[src/rtl/imem_loader.sv]
// imem_loader: byte-serial loader writing 19-bit words into instruction memory from address 0
// Ports:
//   clk, rst (async active-low)       clock and reset
//   start                             begin a load (honoured only in IDLE)
//   rx_data, rx_valid / rx_ready      incoming byte stream: 2-byte length header, then 3 bytes per word
//   mem_we, mem_addr, mem_wdata       instruction memory write port
//   cpu_hold, busy                    high while a load is in progress
//   done, err                         completion pulse, sticky error flag
module imem_loader #(
  parameter int ADDR_W = 12,
  parameter int DATA_W = 19
) (
  input  logic              clk,
  input  logic              rst,
  input  logic              start,
  input  logic [7:0]        rx_data,
  input  logic              rx_valid,
  output logic              rx_ready,
  output logic              mem_we,
  output logic [ADDR_W-1:0] mem_addr,
  output logic [DATA_W-1:0] mem_wdata,
  output logic              cpu_hold,
  output logic              busy,
  output logic              done,
  output logic              err
);
  typedef enum logic [2:0] {IDLE, LEN_LO, LEN_HI, B0, B1, B2, WRITE, DONE} state_t;
  state_t state, state_n;
  logic [11:0] count;
  logic acc;
  assign acc = rx_valid && rx_ready;
  always_comb begin
    state_n = state;
    case (state)
      IDLE:    state_n = start ? LEN_LO : IDLE;
      LEN_LO:  state_n = acc ? LEN_HI : LEN_LO;
      LEN_HI:  state_n = !acc ? LEN_HI : (|rx_data[7:4]) ? IDLE : ({rx_data[3:0], count[7:0]} == 12'd0) ? DONE : B0;
      B0:      state_n = acc ? B1 : B0;
      B1:      state_n = acc ? B2 : B1;
      B2:      state_n = acc ? WRITE : B2;
      WRITE:   state_n = (count == 12'd1) ? DONE : B0;
      DONE:    state_n = IDLE;
      default: state_n = IDLE;
    endcase
  end
  // Outputs are flops decoded from the next state so they line up with the state register.
  always_ff @(posedge clk or negedge rst) begin
    if (!rst) begin
      state     <= IDLE;
      count     <= '0;
      rx_ready  <= 1'b0;
      mem_we    <= 1'b0;
      mem_addr  <= '0;
      mem_wdata <= '0;
      cpu_hold  <= 1'b0;
      busy      <= 1'b0;
      done      <= 1'b0;
      err       <= 1'b0;
    end else begin
      state    <= state_n;
      rx_ready <= state_n inside {LEN_LO, LEN_HI, B0, B1, B2};
      mem_we   <= state_n == WRITE;
      cpu_hold <= state_n != IDLE;
      busy     <= state_n != IDLE;
      done     <= state_n == DONE;
      if (state == IDLE && start) begin
        err      <= 1'b0;
        mem_addr <= '0;
      end
      if (acc && state == LEN_LO) count[7:0] <= rx_data;
      if (acc && state == LEN_HI) begin
        count[11:8] <= rx_data[3:0];
        if (|rx_data[7:4]) err <= 1'b1;
      end
      if (acc && state == B0) mem_wdata[7:0] <= rx_data;
      if (acc && state == B1) mem_wdata[15:8] <= rx_data;
      if (acc && state == B2) begin
        mem_wdata[DATA_W-1:16] <= rx_data[DATA_W-17:0];
        // Stray high bits flag an error but the word is still written.
        if (|rx_data[7:DATA_W-16]) err <= 1'b1;
      end
      if (state == WRITE) begin
        count    <= count - 1'b1;
        mem_addr <= mem_addr + 1'b1;
      end
    end
  end
endmodule

[config.mk]
export PLATFORM = asap7
export DESIGN_NAME = imem_loader
export DESIGN_NICKNAME = d
export VERILOG_FILES = /design/src/rtl/imem_loader.sv
export SDC_FILE = /design/constraint.sdc
export NUM_CORES = 1
export LEC_CHECK = 0
export BUFFER_PORTS_ARGS = -buffer_cell BUFx2_ASAP7_75t_R
export CAP_MARGIN = 10
export CORE_MARGIN = 1
export CORE_UTILIZATION = 57
export CORNER = WC
export CTS_CLUSTER_SIZE = 12
export DETAILED_ROUTE_END_ITERATION = 10
export GPL_TIMING_DRIVEN = 0
export HOLD_SLACK_MARGIN = 6.0
export PLACE_DENSITY = 0.84
export SLEW_MARGIN = 40
export SYNTH_ARGS = -nofsm -noshare
export SYNTH_HDL_FRONTEND = slang
export SYNTH_SLANG_ARGS = --single-unit
[constraint.sdc]
# times in ps, capacitances in fF
create_clock -name clk -period 570 [get_ports clk]
set_clock_uncertainty 10 [all_clocks]
set_input_delay 57 -clock clk [delete_from_list [all_inputs] [get_ports clk]]
set_output_delay 57 -clock clk [all_outputs]
set_load 2 [all_outputs]
==> qor.yml, run 1 <==
worst_setup_path:
  rr_endpoint: "mem_addr[11]"
  crit_start: "mem_addr[0]"
  worst_setup_path_end_kind: "flip-flop"
  crit_end: "mem_addr[11]"
  critPathLaunchType: "flip-flop"
  cp_num_buf_inv: 1
  cp.arrival_ps: 554
  worstPathCellList: "OR5x1 -> OR5x1 -> OR5x1 -> INVx1 -> AO21x1"
  critical_path_depth: 5
  required_ps: 621
  cpPeakStageDelay_ps: 126
  cp_top_family: "simple AND/OR/NAND/NOR gates"
  reg2reg_slack_ps: 67
  reg2reg_from: "mem_addr[0]"
  cp_max_fo: 5
  r2r_cells: 5
  critPathKind: "reg2reg"
  crit_slowest_cell: "DFFASRHQNx1"
  crit_top_cell: "OR5x1"
route:
  detail_route.wl_per_cell_um: 1.61
  drt-m2-wl_um: 266
  ant_nets: 0
  wl_m3_um: 384
  first_pass_iters: 4
  dr_wl_m4_um: 88
  dr_total_vias: 3068
  viasPerCell: 6.46
  drtIter0Drc: 66
  drc: 0
  wirelength_um: 767
yosys:
  yosys_warnings: 1
  synthFlopType: "DFFASRHQNx1"
  syn_inst: 295
  syn_area_per_cell_um2: 0.136
  netlist_area_um2: 40.1
  seq_area_frac_synth: 0.482
  ys_types: 26
  synth.ff_latch_count: 51
  async_flop_share: 1.00
floorplanning:
  die_w_um: 10.4
  io_pins: 49
  initial_utilization: 0.595
  core_area_um2: 67.4
  die_h_um: 10.4
  num_rows: 30
  die-area_um2: 108
sta:
  post-route-period-util: 0.883
  worst_pin_slew_ps: 110
  hold_viol_final: 0
  setup_viol: 0
  maxSlewViolCount: 0
  tns_ps: 0
  layout_setup_ws_ps: 66.8
  fin_crit_ps: 503
  rsz0062_at_grt: "no"
  fmax_ghz: 1.99
  max_slew_margin: 0.656
hold_path:
  hp-start: "rx_data[5]"
  worst_hold_path_type: "in2reg"
placed_design:
  routabilityCongestion: 0.531
  hpwl_um: 585
  post-place-ws_ps: 80.9
  numPortBuffers: 48
cts:
  cts.clk_slew.worst_paths_ps: 75
  cts_num_sinks: 51
  postCtsSetupRepairBufs: 0
  root_buffer: "BUFx2"
  cts_buffers: 5
  clk_latency_ps: 87
  cts_tree: "built"
  ctsLongestPathBuffers: 2
  h-tree-depth: 2
  post_cts_resized: 0
cells_and_area:
  final_common_cell: "BUFx2"
  nNetsFinal: 426
  drive_above_1_share: 0.325
  syn_to_final_growth_pct: 23.9
  layout_common_cells: "BUFx2, INVx1, DFFASRHQNx1, TIEHIx1, OA21x2"
  num_antenna_cells: 0
pwr:
  peakVddDrop_mv: 2.08
  p_leak_nw: 484
  p_per_area_mw_per_mm2: 6720
status:
  status: "complete, no violations"
global_route:
  first_global_vias: 2773
  grt_pass1_wl_um: 1270
  grt_overflow_total: 0
  grt_max_degree: 24
  grt.total_usage: 0.0886
run:
  drv_cap: 0
==> Yosys cell counts, types with 2 or more instances <==
library cell  number  area, um2
OR2x2              6      0.525
NAND2x1           25       2.19
AO221x1            6      0.875
AO21x1            25       2.19
AND2x2            13       1.14
OAI21x1            3      0.350
OR3x1              9      0.787
BUFx2             12      0.875
INVx1             57       2.49
AND3x1            14       1.22
NOR2x1            11      0.962
OR4x1              4      0.408
OR5x1              5      0.583
OA211x2            5      0.583
AOI211x1           3      0.525
AO32x1             3      0.350
AND4x1             8      0.816
OA21x2            27       2.76
DFFASRHQNx1       51       19.3
NAND3x1            2      0.321
==> cell families after synthesis <==
family                 synth area share
DFF                               0.482
AOI/OAI and AO/OA                 0.207
other                           0.00109
buffers and inverters            0.0840
and+or+nand+nor                   0.226
==> state kept, by name, summed over array words and instances (netlist names) <==
name,flops
mem_we,1
busy,1
count,12
err,1
done,1
rx_ready,1
mem_wdata,19
mem_addr,12
state,3
==> power breakdown <==
group          total [mW]  internal, mW  switching (mW)
combinational       0.156        0.0793          0.0767
sequential          0.136         0.114          0.0222
clock              0.0412        0.0146          0.0266
==> per-stage QoR <==
step                instances  power [mW]  utilization  cell area, um2  hold WS, ps
floorplan                 345       0.255            -            42.3         18.8
global placement          453       0.289        0.706            47.5         80.5
detailed placement        455       0.293        0.713            48.1         57.3
CTS                       474       0.334        0.736            49.6         9.31
global route              475       0.346        0.737            49.7         6.34
finish                    475       0.334        0.737            49.7         12.2
==> layout make-up <==
cell class / count / area [um2]
repair buffers: 62 / 4.90
clock inverters: 2 / 0.175
flip-flops and latches: 51 / 19.3
multi-input cells: 174 / 17.4
clock buffers: 6 / 0.569
well taps: 60 / 1.75
tie cells: 51 / 2.23
plain buffers: 12 / 0.875
fillers: 382 / 17.7
inverters: 57 / 2.49
==> worst min-delay path by stage <==
stage | endpoint | slack [ps] | cells past startpoint
floorplan | busy | 19 | 0
finish | mem_wdata[5] | 12 | 3
CTS | mem_wdata[14] | 9 | 3
global route | mem_wdata[13] | 6 | 3
global placement | count[1] | 81 | 1
detailed placement | mem_wdata[7] | 57 | 1
==> worst min-delay path, delay by kind of cell <==
family	cells	cell delay, ps
AO/OA/AOI/OAI	1	37
buffers and inverters	2	56
==> repair_timing <==
item	in CTS	in global routing
setup endpoints to repair	0	0
hold buffers	11	1
hold endpoints to repair	77	1
==> metal layers <==
| layer | up-vias | share of wire | global-route usage |
|---|---|---|---|
| M1 | 1175 | - | - |
| M2 | 1613 | 0.35 | 0.200 |
| M3 | 243 | 0.50 | 0.180 |
| M4 | 37 | 0.11 | 0.0245 |
| M5 | 0 | 0.035 | 0.0275 |
| M6 | 0 | 0 | 0 |
| M7 | - | 0 | 0 |
Note: power is estimated with default switching activity, not from simulation.
==> inputs of run 2 (changes only) <==
--- a/config.mk
+++ b/config.mk
@@ -5,16 +5,18 @@
 export SDC_FILE = /design/constraint.sdc
 export NUM_CORES = 1
 export LEC_CHECK = 0
+export ABC_AREA = 1
 export BUFFER_PORTS_ARGS = -buffer_cell BUFx2_ASAP7_75t_R
 export CAP_MARGIN = 10
 export CORE_MARGIN = 1
-export CORE_UTILIZATION = 57
+export CORE_UTILIZATION = 58
 export CORNER = WC
 export CTS_CLUSTER_SIZE = 12
 export DETAILED_ROUTE_END_ITERATION = 10
 export GPL_TIMING_DRIVEN = 0
 export HOLD_SLACK_MARGIN = 6.0
-export PLACE_DENSITY = 0.84
+export PLACE_DENSITY = 0.85
+export SKIP_CTS_REPAIR_TIMING = 1
 export SLEW_MARGIN = 40
 export SYNTH_ARGS = -nofsm -noshare
 export SYNTH_HDL_FRONTEND = slang
==> qor.yml, run 2 <==
cells_and_area:
  fin_area_um2: 54.9
  num_antenna_cells: 0
  drive_above_1_share: 0.258
  top_regs: "mem_wdata (19), count (12), mem_addr (12)"
  max_flop_register: "mem_wdata"
  nFillCells: 421
  largest_reg_flops: 19
  final_common_cell: "BUFx2"
  nNetsFinal: 477
  layout_common_cells: "BUFx2, INVx1, DFFASRHQNx1, TIEHIx1, NOR2x1"
  syn_to_final_growth_pct: 21.3
  final_util: 0.721
floorplanning:
  die_h_um: 10.8
  num_rows: 32
  initial_utilization: 0.595
  io_pins: 49
  core_area_um2: 76.0
  die_w_um: 10.8
  die-area_um2: 117
pwr:
  peakVddDrop_mv: 1.94
  p_per_area_mw_per_mm2: 6700
  p_leak_nw: 523
global_route:
  grt_overflow_total: 0
  grt.total_usage: 0.0870
  grt_max_degree: 23
  grt_pass1_wl_um: 1370
  first_global_vias: 3056
sta:
  rsz0062_at_grt: "no"
  hold_viol_final: 0
  max_slew_margin: 0.511
  worst_pin_slew_ps: 156
  fmax_ghz: 2.27
  post-route-period-util: 0.774
  tns_ps: 0
  setup_viol: 0
  maxSlewViolCount: 0
  fin_crit_ps: 441
  whs_ps: 11.8
worst_setup_path:
  r2r_cells: 7
  worst_setup_path_end_kind: "flip-flop"
  critPathKind: "reg2reg"
  worstPathCellList: "NAND2x1 -> NOR2x2 -> NAND2x1 -> NOR2x1 -> NAND2x1 -> OAI21x1 -> OAI21x1"
  required_ps: 618
  cpPeakStageDelay_ps: 135
  cp.arrival_ps: 489
  cp_num_buf_inv: 0
  reg2reg_from: "count[0]"
  critPathLaunchType: "flip-flop"
  crit_top_cell: "NAND2x1"
  cp_top_family: "simple AND/OR/NAND/NOR gates"
  crit_slowest_cell: "DFFASRHQNx1"
  rr_endpoint: "count[11]"
  reg2reg_slack_ps: 129
  cp_max_fo: 8
yosys:
  seq_area_frac_synth: 0.427
  syn_area_per_cell_um2: 0.132
  syn_inst: 344
  synth_area_leaders: "DFFASRHQNx1, NOR2x1, AO21x1"
  synth_top_area_frac: 0.427
  yosysMostFrequentCell: "INVx1"
  async_flop_share: 1.00
  synth-compound-area-share: 0.190
  netlist_area_um2: 45.2
  synth-xor-area-share: 0.0106
  yosys-top-cells-count: "INVx1, DFFASRHQNx1, NOR2x1"
  synth.ff_latch_count: 51
  synth_comb_area_leader: "simple AND/OR/NAND/NOR gates"
  ys_types: 31
  synth_fa_ha_area_frac: 0
  synthSimpleGateAreaFrac: 0.276
  yosys_warnings: 1
  synthFlopType: "DFFASRHQNx1"
  yosys.area.top_type: "DFFASRHQNx1"
hold_path:
  hp-start: "rx_data[7]"
  worst_hold_path_type: "in2reg"
  holdPathEnd: "mem_wdata[7]"
  whs_path_depth: 3
cts:
  cts_num_sinks: 51
  cts_buffers: 5
  clk_latency_ps: 87
  root_buffer: "BUFx2"
  h-tree-depth: 2
  cts.clk_slew.worst_paths_ps: 68
  ctsLongestPathBuffers: 2
  cts_tree: "built"
route:
  drt-m2-wl_um: 281
  drc: 0
  wl_m3_um: 432
  first_pass_iters: 2
  viasPerCell: 6.17
  dr_wl_m4_um: 77
  wirelength_um: 825
  ant_nets: 0
  dr_total_vias: 3264
  detail_route.wl_per_cell_um: 1.56
  drtIter0Drc: 75
placed_design:
  routabilityCongestion: 0.535
  numPortBuffers: 48
  hpwl_um: 657
  dpl_cell_area_um2: 53.3
status:
  status: "complete, no violations"
run:
  drv_cap: 0
-- run 2: report_power, final --
group	leakage [nW]	internal, mW	switching, mW
combinational	404	0.0805	0.114
clock	7.19	0.00854	0.0262
sequential	112	0.113	0.0245
-- run 2: layout make-up --
type / instances / area (um2) / share of cell area
sequential: 51 / 19.3 / 0.352
multi-input combinational: 206 / 21.6 / 0.393
clock inverter: 2 / 0.160 / 0.00292
timing repair buffer: 64 / 5.04 / 0.0919
buffer: 12 / 0.962 / 0.0175
clock buffer: 5 / 0.365 / 0.00664
inverter: 74 / 3.32 / 0.0606
tap: 64 / 1.87 / 0.0340
tie: 51 / 2.23 / 0.0407
-- run 2: logic make-up after synthesis --
logic type | count (synthesis)
other cells | 1
flops | 51
xor+xnor | 3
buf+inv | 86
simple gates | 123
compound gates | 80
-- run 2: worst max path at each step --
stage | cells after the start | from | slack [ps] | endpoint
after floorplan | 9 | state[1] | 164 | busy
after detailed placement | 6 | state[1] | 140 | count[9]
after global routing | 7 | count[0] | 104 | count[11]
after global placement | 7 | count[0] | 145 | count[11]
final | 7 | count[0] | 129 | count[11]
after CTS | 7 | count[0] | 127 | count[11]
-- run 2: stage by stage --
stage                     worst slack, ps  cells  power [mW]
after floorplan                       164    394       0.294
after global routing                  104    529       0.383
after global placement                145    506       0.329
after CTS                             127    515       0.368
after detailed placement              140    508       0.334
final                                 129    529       0.367
-- run 2: worst register-to-register path: cells and delay by family, from the launching register on --
kind	cells	stage delay [ps]
AO/OA/AOI/OAI	2	42
AND/OR/NAND/NOR	5	227
flip-flops	1	135
-- run 2: per-layer routing --
metal	GRT usage	vias up	share of wire
M7	0	-	0
M6	0	0	0
M5	0.0288	0	0.041
M4	0.0197	38	0.093
M3	0.188	212	0.52
M2	0.187	1757	0.34
M1	-	1257	-
==> inputs of run 3 (changes only) <==
--- a/config.mk
+++ b/config.mk
@@ -9,13 +9,13 @@
 export BUFFER_PORTS_ARGS = -buffer_cell BUFx2_ASAP7_75t_R
 export CAP_MARGIN = 10
 export CORE_MARGIN = 1
-export CORE_UTILIZATION = 58
+export CORE_UTILIZATION = 52
 export CORNER = WC
 export CTS_CLUSTER_SIZE = 12
 export DETAILED_ROUTE_END_ITERATION = 10
 export GPL_TIMING_DRIVEN = 0
 export HOLD_SLACK_MARGIN = 6.0
-export PLACE_DENSITY = 0.85
+export PLACE_DENSITY = 0.81
 export SKIP_CTS_REPAIR_TIMING = 1
 export SLEW_MARGIN = 40
 export SYNTH_ARGS = -nofsm -noshare
==> constraint.sdc (replaced) <==
# times in ps, capacitances in fF
create_clock -name clk -period 360 [get_ports clk]
set_clock_uncertainty 10 [all_clocks]
set_input_delay 36 -clock clk [delete_from_list [all_inputs] [get_ports clk]]
set_output_delay 36 -clock clk [all_outputs]
set_load 2 [all_outputs]
==> qor.yml, run 3 (same netlist as run 2, synthesis figures left out) <==
status:
  status: "finished with violations"
  violations: "negative setup slack"
cells_and_area:
  num_antenna_cells: 0
  largest_reg_flops: 19
  max_flop_register: "mem_wdata"
  syn_to_final_growth_pct: 37.8
  final_common_cell: "BUFx2"
  layout_common_cells: "BUFx2, INVx1, DFFASRHQNx1, TIEHIx1, AO21x1"
  top_regs: "mem_wdata (19), count (12), mem_addr (12)"
  drive_above_1_share: 0.387
  nNetsFinal: 533
  fin_area_um2: 62.3
  nFillCells: 370
pwr:
  pwr-share-clk: 0.105
  total_power_mw: 0.671
  power_frac_comb: 0.576
  p_leak_nw: 709
  p_per_area_mw_per_mm2: 10800
  power_switching_mw: 0.289
  power_frac_seq: 0.320
  peakVddDrop_mv: 3.80
  swShare: 0.430
  power.internal_mw: 0.381
worst_setup_path:
  required_ps: 410
  rr_endpoint: "busy"
  reg2reg_from: "state[1]"
  cp_top_family: "buffers and inverters"
  worst_setup_path_end_kind: "flip-flop"
  crit_slowest_cell: "DFFASRHQNx1"
  worstPathCellList: "BUFx6f -> NOR3x2 -> BUFx3 -> NAND2x1 -> OAI21x1 -> INVx2 -> NAND2x2 -> INVx2 -> NAND2x1"
  critPathKind: "reg2reg"
  cp_max_fo: 6
  reg2reg_slack_ps: -34
  r2r_cells: 9
  cp.arrival_ps: 444
  critPathLaunchType: "flip-flop"
  cp_num_buf_inv: 4
  cpPeakStageDelay_ps: 107
route:
  drc: 0
  detail_route.wl_per_cell_um: 1.66
  drtIter0Drc: 97
  first_pass_iters: 2
  wirelength_um: 982
  viasPerCell: 6.02
  ant_nets: 0
  dr_total_vias: 3550
hold_path:
  worst_hold_path_type: "in2reg"
  hp-start: "rx_data[3]"
  holdPathEnd: "mem_wdata[3]"
  whs_path_depth: 4
sta:
  max_slew_margin: 0.695
  maxSlewViolCount: 0
  fmax_ghz: 2.53
  tns_ps: -510
  setup_viol: 38
  worst_pin_slew_ps: 97.7
  fin_crit_ps: 394
  rsz0062_at_grt: "yes"
  whs_ps: 14.3
  post-route-period-util: 1.10
  layout_setup_ws_ps: -34.5
  hold_viol_final: 0
placed_design:
  hpwl_um: 649
  routabilityCongestion: 0.537
  dpl_cell_area_um2: 54.2
  post-place-ws_ps: -54.4
  numPortBuffers: 48
run:
  drv_cap: 0
floorplanning:
  io_pins: 49
  core_area_um2: 85.3
  die-area_um2: 128
  initial_utilization: 0.531
  die_h_um: 11.3
  die_w_um: 11.3
  num_rows: 34
global_route:
  grt_most_used_layer: "M2"
  m3_usage: 0.171
  grt_overflow_total: 0
  grt_pass1_wl_um: 1340
  first_global_vias: 2971
  grt_max_degree: 21
  grt.total_usage: 0.0809
  grtUsagem2: 0.179
  m4_usage: 0.0209
cts:
  h-tree-depth: 2
  clk_latency_ps: 86
  cts_tree: "built"
  ctsLongestPathBuffers: 2
  cts_num_sinks: 51
  cts.clk_slew.worst_paths_ps: 71
  root_buffer: "BUFx2"
  cts_buffers: 5
run 3: routing by layer:
metal	up-vias	wire (um)
M1	1369	-
M2	1925	328
M3	217	531
M4	39	91
M5	0	30
M6	0	0
M7	-	0
run 3: final cells by class:
type	instances	area, um2	share of cell area
inverters	74	3.48	0.0559
clock inverters	1	0.0729	0.00117
flip-flops and latches	51	19.3	0.310
clock buffers	7	0.744	0.0119
multi-input cells	206	22.8	0.366
repair buffers	124	10.4	0.167
plain buffers	8	1.27	0.0204
well taps	68	1.98	0.0318
tie cells	51	2.23	0.0358
run 3: worst max-delay path by stage:
stage,from,to,slack (ps),cells past startpoint
6_report,state[1],busy,-34,9
5_1_grt,state[1],busy,-43,9
4_1_cts,state[1],rx_ready,-67,6
3_5_place_dp,state[1],busy,-54,6
3_3_place_gp,state[1],busy,-51,6
2_1_floorplan,state[1],rx_ready,-26,8
run 3: worst min-delay path: stages:
cell,delay [ps]
BUFx2,23
BUFx2,29
BUFx2,29
AO21x1,30
run 3: per-stage QoR:
step / utilization / instances
final: 0.731 / 590
after CTS: 0.645 / 520
after global placement: 0.629 / 510
after global routing: 0.731 / 590
after detailed placement: 0.635 / 512
after floorplan: - / 394
run 3: power groups by stage:
| stage | Clock [mW] | Sequential, mW | Combinational, mW |
|---|---|---|---|
| floorplan | 0 | 0.218 | 0.253 |
| global placement | 0 | 0.221 | 0.305 |
| detailed placement | 0 | 0.221 | 0.312 |
| CTS | 0.0709 | 0.218 | 0.313 |
| global route | 0.0744 | 0.217 | 0.403 |
| finish | 0.0702 | 0.214 | 0.386 |
